$ cat config.mk
export PLATFORM = ihp-sg13g2
export DESIGN_NAME = uart_tx_datapath
export DESIGN_NICKNAME = d
export VERILOG_FILES = /design/src/rtl/uart_tx_datapath.sv
export SDC_FILE = /design/constraint.sdc
export NUM_CORES = 1
export LEC_CHECK = 0
export BUFFER_PORTS_ARGS = -buffer_cell sg13g2_buf_2
export CAP_MARGIN = 20
export CORE_MARGIN = 22
export CORE_UTILIZATION = 53
export CTS_CLUSTER_DIAMETER = 50
export DETAILED_ROUTE_END_ITERATION = 16
export PLACE_DENSITY = 0.78
export SLEW_MARGIN = 10
export SYNTH_ARGS = -nofsm -noshare
export SYNTH_HDL_FRONTEND = slang
export SYNTH_SLANG_ARGS = --single-unit
$ cat constraint.sdc
create_clock -name i_clock -period 2.05 [get_ports i_clock]
set_input_delay 0.615 -clock i_clock [delete_from_list [all_inputs] [get_ports i_clock]]
set_output_delay 0.615 -clock i_clock [all_outputs]
set_load 0.005 [all_outputs]
$ cat src/rtl/uart_tx_datapath.sv
// uart_tx_datapath: UART transmit baud counter, data-bit counter and serial frame shifter
module uart_tx_datapath #(
  parameter int DATA_WIDTH = 8,
  parameter int DIV_WIDTH  = 16
) (
  input  logic                  i_clock,
  input  logic                  i_reset,
  input  logic [DIV_WIDTH-1:0]  i_baud_divisor,
  input  logic                  i_parity_enable,
  input  logic                  i_parity,
  input  logic [DATA_WIDTH-1:0] i_tx_fifo_rd_data,
  input  logic                  i_tx_shift_reg_en,
  input  logic                  i_tx_shift_en,
  input  logic                  i_tx_baud_rate_reg_en,
  input  logic                  i_tx_bit_count_reg_en,
  output logic                  o_tx_baud_rate,
  output logic                  o_tx_bit_count,
  output logic                  o_tx
);
  localparam int FW = DATA_WIDTH + 4;
  localparam int CW = $clog2(DATA_WIDTH + 1);
  logic [DIV_WIDTH-1:0] r_div_q;
  logic [DIV_WIDTH-1:0] r_baud_cnt;
  logic [CW-1:0]        r_bit_cnt;
  logic [FW-1:0]        r_frame;
  logic [DIV_WIDTH-1:0] w_eff;
  logic                 w_last;
  logic                 w_par_bit;
  assign w_eff          = (r_div_q == '0) ? DIV_WIDTH'(1) : r_div_q;
  assign w_last         = r_baud_cnt == w_eff - DIV_WIDTH'(1);
  assign w_par_bit      = i_parity_enable ? (i_parity ^ (^i_tx_fifo_rd_data)) : 1'b1;
  assign o_tx_baud_rate = i_tx_baud_rate_reg_en && w_last;
  assign o_tx_bit_count = r_bit_cnt >= CW'(DATA_WIDTH);
  assign o_tx           = r_frame[0];
  // Frame load (stop, parity, data, start, lead idle) with divisor latch; shifting fills ones from the top
  always_ff @(posedge i_clock or posedge i_reset) begin
    if (i_reset) begin
      r_frame <= '1;
      r_div_q <= '0;
    end else if (i_tx_shift_reg_en) begin
      r_frame <= {1'b1, w_par_bit, i_tx_fifo_rd_data, 2'b01};
      r_div_q <= i_baud_divisor;
    end else if (i_tx_shift_en) begin
      r_frame <= {1'b1, r_frame[FW-1:1]};
    end
  end
  // Baud period counter, cleared whenever the enable is low
  always_ff @(posedge i_clock or posedge i_reset) begin
    if (i_reset) r_baud_cnt <= '0;
    else r_baud_cnt <= (!i_tx_baud_rate_reg_en || w_last) ? '0 : r_baud_cnt + DIV_WIDTH'(1);
  end
  // Data-bit counter: load clears it, increments saturate at the data width
  always_ff @(posedge i_clock or posedge i_reset) begin
    if (i_reset) r_bit_cnt <= '0;
    else if (i_tx_shift_reg_en) r_bit_cnt <= '0;
    else if (i_tx_bit_count_reg_en && r_bit_cnt != CW'(DATA_WIDTH)) r_bit_cnt <= r_bit_cnt + CW'(1);
  end
endmodule

==> impl_results.md, run 1 <==
- Status: finished, violations left
- Failing checks: negative setup slack
- CTS Buffer Depth: 2
- Worst Max-Slew Pin Slew: 0.322 ns
- Crit start category: register
- Area growth, synth to finish: 14.7%
- Vias in the first global route: 2440
- Seq/Total Area, Yosys: 0.453
- Residual DRC count: 0
- Initial antenna violation count: 0
- Initial cell density of the core: 0.553
- Critical-path top delay cell: dfrbpq_2
- Insertion delay to the later sink of the worst-skew pair: 0.23 ns
- Final wirelength: 9410 um
- 1st-iter DRT viols: 129
- Final slew viol count: 0
- Power Density: 328 nW/um^2
- Vias post-DR: 2412
- Largest stage delay, worst path: 0.20 ns
- CTS tree: built
- First-pass GRT wire length: 14700 um
- Synth warn: 1
- Routed Antenna Nets: 0
- CTS root buffer: buf_4
- GRT overflow: 0
- Die Footprint: 20200 um^2
- CP Class: reg2out
- Die height: 142 um
- Crit path time final: 2.24 ns
- Flop2flop setup slack: 0.29 ns
- Post-Syn Area: 5090 um^2
- Max Freq: 0.446 GHz
- Fin worst setup slack: -0.194 ns
- Placed insts: 364
- Worst hold path startpoint: r_frame[1]
- Hold path endpoint: r_frame[0]
- Worst r2r path cells: 12
- # diodes: 0
- CP startpoint: r_div_q[1]
- Final hold slack: 0.308 ns
- Crit end category: output port
- DP HPWL: 7010 um
- Peak VDD IR: 3300 uV
- Gate Count Post-Synth: 305
- Row cnt: 25
- Distinct cells, synth: 31
- Syn_area_per_cell: 16.7 um^2
- R2r startpoint: r_div_q[1]
- CP required: 1.43 ns
- Chip width: 142 um
- Synth Register Bits: 47
- Max-fanout violation count: 0
- Worst Skew: 0.00725 ns
- Clock Sinks: 47
- WHS Path Cells: 2
- Placer Congestion: 0.500
- # nets final: 420
- Share of cells above drive strength 1: 0.165
- # H-tree levels: 3
- Buffers added on ports: 34
- Final setup fails: 1
- Fin crit share: 1.09
- Ports: 35
- Leakage: 241 nW
- Hold Fails Final Rpt: 0
- R2r endpoint: r_baud_cnt[14]
- Core Area: 9210 um^2
- GRT Total Usage: 0.0661
- Final non-filler cell total: 387
- RSZ-0062 raised after global routing: yes
- Main flop type after synthesis: dfrbpq_1
- Clock transition at the registers of the reported paths: 0.05 ns
- Crit-path max FO: 5
- Power Total: 0.00192 W
- Post-Synthesis Net Count: 337
- Largest net degree at the start of global routing: 9
- Path category of the worst min-delay check: reg2reg
- Arrival time worst endpoint: 1.63 ns
- Layout fillers: 463
- Tap cells: 0
- Slew HR: 0.872
- Via/cell ratio: 6.23
- Crit-path cells: nor4_2, nand3_1, buf_1, o21ai_1, buf_2, o21ai_1, a21oi_1, and4_1, and3_1, buf_2
- Max Cap Viol: 0
- Routed wire per std cell: 24.3 um
- Num CTS Buffers: 9
- DRT Pass-1 Iters: 4
where the power goes:
part / internal (W) / switching (W)
clock: 0.000163 / 0.000203
combinational: 0.000110 / 0.000109
sequential: 0.00129 / 0.0000368
total: 0.00157 / 0.000349
synth_stat cells (3+ instances only):
master	instances	area (um^2)
a21oi_1	32	290
a221oi_1	3	43.5
and2_1	8	72.6
buf_1	9	65.3
dfrbpq_1	47	2300
inv_1	10	54.4
mux2_1	23	417
nand2_1	31	225
nand2b_1	13	118
nand3_1	11	99.8
nand4_1	8	87.1
nor2_1	22	160
nor2b_1	3	27.2
nor3_1	6	54.4
nor4_1	4	43.5
nor4_2	5	109
o21ai_1	11	99.8
or2_1	4	36.3
or3_1	4	50.8
xnor2_1	21	305
xor2_1	14	203
layout make-up:
| type | count | area, um^2 | area share |
|---|---|---|---|
| inverters | 10 | 54.4 | 0.00933 |
| clock inverters | 1 | 5.44 | 0.000933 |
| multi-input cells | 235 | 2650 | 0.454 |
| flip-flops and latches | 47 | 2310 | 0.396 |
| clock buffers | 9 | 131 | 0.0224 |
| repair buffers | 85 | 682 | 0.117 |
how the worst max path moves through the flow:
| stage | to | cells after the start | slack [ns] |
|---|---|---|---|
| floorplan | o_tx_baud_rate | 7 | 0.04 |
| global route | o_tx_baud_rate | 10 | -0.34 |
| finish | o_tx_baud_rate | 10 | -0.19 |
| CTS | o_tx_baud_rate | 8 | -0.19 |
| detailed placement | o_tx_baud_rate | 8 | 0.06 |
| global placement | o_tx_baud_rate | 8 | 0.1 |
stage by stage:
| stage | util | setup slack [ns] | cell area, um^2 | TNS [ns] |
|---|---|---|---|---|
| floorplan | - | 0.0432 | 5090 | 0 |
| CTS | 0.626 | -0.193 | 5760 | -0.193 |
| global placement | 0.602 | 0.0993 | 5540 | 0 |
| finish | 0.633 | -0.194 | 5830 | -0.194 |
| global route | 0.633 | -0.343 | 5830 | -0.343 |
| detailed placement | 0.602 | 0.0630 | 5540 | 0 |
state kept, by name, indices dropped and copies added, names as in the netlist:
signal / flops
r_baud_cnt: 16
r_div_q: 16
r_frame: 11
r_bit_cnt: 4
metal layers:
metal   wire length [um]  vias up  GRT usage
Metal1                 -     1261          -
Metal2              5300     1090      0.176
Metal5                 0        -          0
Metal3              3800       61     0.0975
Metal4               310        0   0.000706
cells in the final DEF (no fill, tap or decap), drive strengths merged:
master,netlist,routed
nand3b,2,2
a21o,1,1
or3,4,4
xor2,14,14
mux2,23,23
nand2b,13,13
o21ai,11,11
a21oi,33,33
a22oi,1,1
dfrbpq,47,47
buf,13,94
and4,2,2
or2,4,4
nand4,8,8
nand3,11,11
and2,9,9
nand2,31,31
xnor2,21,21
inv,10,11
nor2b,3,3
or4,2,2
a221oi,3,3
and3,2,2
nor3,6,6
nor4,9,9
nor2,22,22
cell families (layout without fill, tap and decap cells):
logic type / count (synthesis) / after routing / synth area share
muxes: 23 / 23 / 0.0820
DFF: 47 / 47 / 0.453
AOI/OAI and AO/OA: 49 / 49 / 0.0927
xor gates and xnor gates: 35 / 35 / 0.0999
buffers and inverters: 23 / 105 / 0.0364
and+or+nand+nor: 128 / 128 / 0.236
critical path: cells and delay by family (launching register included):
kind / cells / cell delay (ns)
buf+inv: 3 / 0.30
simple gates: 4 / 0.64
compound gates: 3 / 0.26
flops: 1 / 0.20
timing repair:
action                     CTS  global route
setup endpoints to repair    1             1
hold buffers                 0             0
resized for setup            3            10
pin swaps                   11            16
setup buffers                9             5
Power figures use the tool's default switching activity.
==> run 2: changes to the inputs <==
- ABC_AREA: not set -> 1
- CORE_UTILIZATION: 53 -> 52
- PLACE_DENSITY: 0.78 -> 0.77
==> run 2 against run 1 <==
Compared with the run above: the run still ends with negative setup slack unresolved; largest power group unchanged; critical path type unchanged; global-route usage down 0.35 points; clock power up 6.8%; worst hold slack worse by 0.0037 ns; power up 1.3%; sequential power about the same; synthesized cell count up 1.3%; setup slack worse by 0.18 ns; sequential share of layout area up 0.76 points; critical endpoint unchanged; largest cell class is now flip-flops and latches; highest routed layer unchanged; final cell count up 7.2%; utilization about the same; maximum frequency down 7.6%.
==> impl_results.md, run 2 <==
- Status: finished, violations left
- Failing checks: negative setup slack
- # H-tree levels: 3 (unchanged)
- Synth top cells by count: nand2_1, dfrbpq_1, inv_1
- Seq/Total Area, Yosys: 0.479 (+0.0267)
- Setup slack at placement: -0.113 ns (-0.176 ns)
- Main combinational cell family by area after synthesis: simple AND/OR/NAND/NOR gates
- CTS tree: built
- Vias in the first global route: 2319 (-5.0%)
- Final hold slack: 0.304 ns (-0.00368 ns)
- Placer Congestion: 0.500 (+0.18%)
- Final Cell Area: 5750 um^2 (-1.4%)
- Metal3 wire len: 3570 um (-6.0%)
- Post-synthesis simple-gate area fraction: 0.272 (+0.0351)
- Synth Register Bits: 47 (unchanged)
- Mux cell area share after synthesis: 0.0264 (-0.0556)
- # hold bufs at CTS: 0 (unchanged)
- Hold path endpoint: r_frame[0]
- Largest stage delay, worst path: 0.20 ns (about the same)
- Main flop type after synthesis: dfrbpq_1
- Initial antenna violation count: 0 (unchanged)
- Layout fillers: 493 (+6.5%)
- Worst Skew: 0.00660 ns (-0.000655 ns)
- # diodes: 0 (unchanged)
- Metal4 WL post-DR: 367 um (+18%)
- Cell family with most CP delay: simple AND/OR/NAND/NOR gates
- Gate Count Post-Synth: 309 (+1.3%)
- Final setup fails: 1 (unchanged)
- Final non-filler cell total: 415 (+7.2%)
- Worst r2r path cells: 16 (+4)
- # nets final: 443 (+5.5%)
- Path category of the worst min-delay check: reg2reg
- Crit-path max FO: 6 (+1)
- Initial cell density of the core: 0.530 (-0.0229)
- Fin crit share: 1.18 (+0.0900)
- Synth top area cells: dfrbpq_1, nand2_1, xnor2_1
- GRT overflow: 0 (unchanged)
- First-pass GRT wire length: 13800 um (-6.2%)
- Share of cells above drive strength 1: 0.229 (+0.0635)
- 1st-iter DRT viols: 141 (+9.3%)
- Registers with the most flip-flops: r_baud_cnt: 16 flops, r_div_q: 16 flops, r_frame: 11 flops
- R2r startpoint: r_div_q[12]
- Num CTS Buffers: 9 (unchanged)
- Ports: 35 (unchanged)
- Power Density: 338 nW/um^2 (+2.8%)
- Placed insts: 394 (+8.2%)
- Critical-path top delay cell: dfrbpq_2
- Max-fanout violation count: 0 (unchanged)
- Clock Sinks: 47 (unchanged)
- Die Footprint: 19600 um^2 (-2.6%)
- WHS Path Cells: 2 (unchanged)
- Area growth, synth to finish: 19.7%
- Post-Syn Area: 4800 um^2 (-5.6%)
- CP Class: reg2out
- Insertion delay to the later sink of the worst-skew pair: 0.23 ns (about the same)
- Flop2flop setup slack: 0.12 ns (-0.17 ns)
- Peak VDD IR: 2920 uV (-12%)
- Reg area: 2320 um^2 (+0.47%)
- Final wirelength: 8620 um (-8.4%)
- DP HPWL: 6880 um (-1.8%)
- Crit end category: output port
- CP required: 1.43 ns (about the same)
- Crit start category: register
- Complex-gate fraction of the synthesized area: 0.0899 (-0.00284)
- Most frequent cells in the layout: buf_1, nand2_1, buf_2, dfrbpq_1, inv_1
- Fin worst setup slack: -0.379 ns (-0.184 ns)
- Post-synth top area cell: dfrbpq_1
- Buffers added on ports: 34 (unchanged)
- RSZ-0062 raised after global routing: yes
- Worst hold path startpoint: r_frame[1]
- DRT Pass-1 Iters: 4 (unchanged)
- Synth warn: 1 (unchanged)
- XOR/XNOR Fraction of Synth Area: 0.0846 (-0.0153)
- Arrival time worst endpoint: 1.81 ns (+0.18 ns)
- Chip width: 140 um (-1.3%)
- GRT Total Usage: 0.0626 (-0.00345)
- Die height: 140 um (-1.3%)
- Routed Antenna Nets: 0 (unchanged)
- Leakage: 232 nW (-3.7%)
- Most frequent cell after synthesis: nand2_1
- Post-Synthesis Net Count: 341 (+1.2%)
- Clock transition at the registers of the reported paths: 0.05 ns (about the same)
- Footprint of the multi-input gates: 2310 um^2 (-13%)
- Largest net degree at the start of global routing: 9 (unchanged)
- Vias post-DR: 2277 (-5.6%)
- Commonest non-fill, non-tap cell in the layout: buf_1
- Max Cap Viol: 0 (unchanged)
- Share of the synthesized area in the top cell type: 0.479 (+0.0267)
- Row cnt: 25 (unchanged)
- Worst Max-Slew Pin Slew: 0.247 ns (-0.0744 ns)
- CTS Buffer Depth: 2 (unchanged)
- Crit-path cells: nor2_2, nand2_2, nor2_2, nand2_2, nand4_1, nor3_2, buf_1, nand4_1, nand2_1, nand2_1, xor2_1, nor2_1, nor2b_2, and2_1, buf_2
- Core Area: 9070 um^2 (-1.5%)
- CTS root buffer: buf_4
- R2r endpoint: r_baud_cnt[15]
- Distinct cells, synth: 23 (-26%)
- Final slew viol count: 0 (unchanged)
- DP Area: 5480 um^2 (-1.0%)
- Tap cells: 0 (unchanged)
- Crit path time final: 2.43 ns (+0.184 ns)
- Wl on Metal2: 4680 um (-12%)
- Hold Fails Final Rpt: 0 (unchanged)
- CP Buf/Inv Count: 2 (-1)
- Slew HR: 0.901 (+0.0297)
- Power Total: 0.00194 W (+1.3%)
- Routed wire per std cell: 20.8 um (-15%)
- Syn_area_per_cell: 15.5 um^2 (-6.8%)
- Via/cell ratio: 5.49 (-12%)
- Max Freq: 0.412 GHz (-7.6%)
- Residual DRC count: 0 (unchanged)
## run 2: layer usage
metal | part of all wire | GRT usage | up-vias
Metal1 | - | - | 1247
Metal2 | 0.54 | 0.166 | 974
Metal3 | 0.41 | 0.0916 | 56
Metal4 | 0.043 | 0.00311 | 0
Metal5 | 0 | 0 | -
## run 2: final cells by class
| cell class | count | share of cell area |
|---|---|---|
| sequential | 47 | 0.404 |
| multi-input combinational | 225 | 0.402 |
| timing repair buffer | 99 | 0.137 |
| clock buffer | 14 | 0.0290 |
| inverter | 29 | 0.0278 |
| clock inverter | 1 | 0.000947 |
## run 2: worst max-delay path by stage
stage,slack [ns],start,depth (start not counted),to
detailed placement,-0.11,r_div_q[13],14,o_tx_baud_rate
global placement,-0.03,r_div_q[2],18,o_tx_baud_rate
finish,-0.38,r_div_q[12],15,o_tx_baud_rate
floorplan,-0.02,r_div_q[9],15,o_tx_baud_rate
global route,-0.55,r_div_q[12],15,o_tx_baud_rate
CTS,-0.31,r_div_q[2],17,o_tx_baud_rate
## run 2: worst register-to-register path: stages (launching register included)
cell      delay, ns
dfrbpq_2       0.20
nor2_2         0.04
nand2_2        0.04
nor2_2         0.04
nand2_2        0.04
nand4_1        0.15
nor3_2         0.20
buf_1          0.13
nand4_1        0.15
nand2_1        0.06
nand2_1        0.07
xor2_1         0.11
nor2_1         0.07
nor2b_2        0.12
buf_1          0.11
buf_1          0.20
nor3_1         0.07
## run 2: kinds of logic after synthesis
logic type | Yosys count
flip-flops | 47
AND/OR/NAND/NOR | 146
multiplexers | 7
XOR/XNOR | 28
AO/OA/AOI/OAI | 44
buffers and inverters | 37
## run 2: power breakdown
group          total (W)  internal (W)  switching (W)
Sequential       0.00132       0.00130      0.0000216
Combinational   0.000229      0.000105       0.000123
Clock           0.000391      0.000190       0.000201
## run 2: what timing repair did
| item | 4_1_cts | 5_1_grt |
|---|---|---|
| cloned | 0 | 0 |
| setup buffers | 2 | 4 |
| setup endpoints to repair | 1 | 16 |
| pin swaps | 4 | 7 |
| resized for setup | 7 | 10 |
## run 2: through the flow
step / setup TNS, ns / util
finish: -0.379 / 0.634
global route: -0.696 / 0.634
CTS: -0.308 / 0.627
detailed placement: -0.113 / 0.604
global placement: -0.0295 / 0.604
floorplan: -0.0187 / -
==> run 3: changes to the inputs <==
- REMOVE_ABC_BUFFERS: not set -> 1
==> run 3 against run 2 <==
Compared with the run above: the run still ends with negative setup slack unresolved; critical path type unchanged; sequential share of layout area is 0.22 points higher; combinational power is essentially flat; highest routed layer unchanged; register-to-register slack improved by 0.02 ns; clock power down 8.2%.
==> impl_results.md, run 3 (same netlist as run 2, synthesis figures left out) <==
- Initial cell density of the core: 0.530 (unchanged)
- Tap cells: 0 (unchanged)
- Residual DRC count: 0 (unchanged)
- Num CTS Buffers: 9 (unchanged)
- Routed wire per std cell: 20.0 um (-3.4%)
- CP required: 1.43 ns (about the same)
- Setup TNS Final: -0.302 ns (+0.0773 ns)
- First-pass GRT wire length: 12700 um (-7.9%)
- Fin crit share: 1.15 (-0.0377)
- Fin worst setup slack: -0.302 ns (+0.0773 ns)
- Final slew viol count: 0 (unchanged)
- Crit end category: output port
- Crit-path cells: nor2_2, nand2_2, nor2_2, nand2_2, nand4_1, nor3_2, buf_8, nand4_1, buf_1, nand3_1, nand2_2, nor2_2, nand3_1, nor2b_2, and2_1, buf_2
- GRT overflow: 0 (unchanged)
- Arrival time worst endpoint: 1.74 ns (-0.07 ns)
- Leakage: 241 nW (+3.9%)
- Critical-path top delay cell: dfrbpq_2
- DRT Pass-1 Iters: 4 (unchanged)
- Slew HR: 0.910 (+0.00834)
- Final hold slack: 0.289 ns (-0.0151 ns)
- Commonest non-fill, non-tap cell in the layout: buf_1
- # nets final: 434 (-2.0%)
- Most frequent cells in the layout: buf_1, nand2_1, dfrbpq_1, buf_2, inv_1
- Status: finished, violations left
- CTS tree: built
- Clock transition at the registers of the reported paths: 0.05 ns (about the same)
- Routed Antenna Nets: 0 (unchanged)
- Power Density: 335 nW/um^2 (-0.68%)
- CP Buf/Inv Count: 3 (+1)
- Max Freq: 0.425 GHz (+3.3%)
- Placed insts: 386 (-2.0%)
- Buffers added on ports: 34 (unchanged)
- Clock Sinks: 47 (unchanged)
- # H-tree levels: 3 (unchanged)
- Final non-filler cell total: 401 (-3.4%)
- Area growth, synth to finish: 18.5%
- # diodes: 0 (unchanged)
- Final setup fails: 1 (unchanged)
- Final wirelength: 8040 um (-6.7%)
- CTS root buffer: buf_4
- Crit path time final: 2.35 ns (-0.0773 ns)
- Chip width: 140 um (unchanged)
- Largest stage delay, worst path: 0.20 ns (about the same)
- Initial antenna violation count: 0 (unchanged)
- Insertion delay to the later sink of the worst-skew pair: 0.23 ns (about the same)
- Placer Congestion: 0.527 (+5.3%)
- Core Area: 9070 um^2 (unchanged)
- Die height: 140 um (unchanged)
- Largest net degree at the start of global routing: 9 (unchanged)
- Ports: 35 (unchanged)
- Vias post-DR: 2231 (-2.0%)
- DP HPWL: 6360 um (-7.6%)
- Max Cap Viol: 0 (unchanged)
- Peak VDD IR: 3320 uV (+14%)
- Hold Fails Final Rpt: 0 (unchanged)
- Worst Skew: 0.00534 ns (-0.00126 ns)
- Crit-path max FO: 7 (+1)
- Die Footprint: 19600 um^2 (unchanged)
- Setup slack at placement: -0.0713 ns (+0.0414 ns)
- Via/cell ratio: 5.56 (+1.4%)
- 1st-iter DRT viols: 112 (-21%)
- RSZ-0062 raised after global routing: yes
- CTS Buffer Depth: 2 (unchanged)
- # hold bufs at CTS: 0 (unchanged)
- Max-fanout violation count: 0 (unchanged)
- Path category of the worst min-delay check: reg2reg
- Layout fillers: 476 (-3.4%)
- Crit start category: register
- Cell family with most CP delay: simple AND/OR/NAND/NOR gates
- Registers with the most flip-flops: r_baud_cnt: 16 flops, r_div_q: 16 flops, r_frame: 11 flops
- Vias in the first global route: 2319 (unchanged)
- Row cnt: 25 (unchanged)
- Failing checks: negative setup slack
- Share of cells above drive strength 1: 0.247 (+0.0180)
- GRT Total Usage: 0.0574 (-0.00526)
- Worst Max-Slew Pin Slew: 0.226 ns (-0.0209 ns)
- CP Class: reg2out
- Power Total: 0.00191 W (-1.7%)
## run 3: path summary, 6_finish.rpt
kind	from	to	slack (ns)	depth (start not counted)
max	r_div_q[12]	o_tx_baud_rate	-0.30	16
min	r_frame[1]	r_frame[0]	0.29	2
max reg2reg	r_div_q[12]	r_baud_cnt[2]	0.14	18
min reg2reg	r_frame[1]	r_frame[0]	0.29	2
max in group asynchronous	i_reset	r_baud_cnt[5]	0.91	4
min in group asynchronous	i_reset	r_frame[10]	0.68	2
## run 3: cell type report
| class | count | area (um^2) | share of cell area |
|---|---|---|---|
| clock inverters | 1 | 5.44 | 0.000956 |
| multi-input cells | 225 | 2340 | 0.412 |
| inverters | 29 | 158 | 0.0277 |
| flip-flops and latches | 47 | 2310 | 0.406 |
| clock buffers | 9 | 131 | 0.0230 |
| repair buffers | 90 | 746 | 0.131 |
## run 3: per-stage QoR
step	cell area, um^2	util
after floorplan	4730	-
after global placement	5410	0.597
after detailed placement	5410	0.597
after CTS	5590	0.616
after global routing	5690	0.627
final	5690	0.627
## run 3: worst reg2reg max path: stages (launching register included)
cell,delay (ns)
dfrbpq_2,0.20
nor2_2,0.04
nand2_2,0.04
nor2_2,0.03
nand2_2,0.04
nand4_1,0.16
nor3_2,0.13
buf_8,0.11
nand4_1,0.12
buf_1,0.11
nand3_1,0.06
nand2_2,0.06
nor2_2,0.05
nand3_1,0.09
nor2b_2,0.07
buf_1,0.11
buf_2,0.15
buf_4,0.15
nor3_1,0.04
## run 3: layer usage
layer | up-vias | GRT usage | routed length [um]
Metal1 | 1230 | - | -
Metal4 | 0 | 0.00359 | 262
Metal3 | 40 | 0.0905 | 3450
Metal2 | 961 | 0.142 | 4330
Metal5 | - | 0 | 0
## run 3: repair_timing
action | 4_1_cts | 5_1_grt
pin swaps | 1 | 15
cloned | 0 | 0
setup endpoints to repair | 9 | 10
resized for setup | 5 | 23
setup buffers | 1 | 4
## run 3: power by group
part	total, W	internal (W)	switching (W)
Sequential	0.00132	0.00130	0.0000208
Combinational	0.000232	0.000106	0.000126
Clock	0.000359	0.000163	0.000196
Total	0.00191	0.00156	0.000343
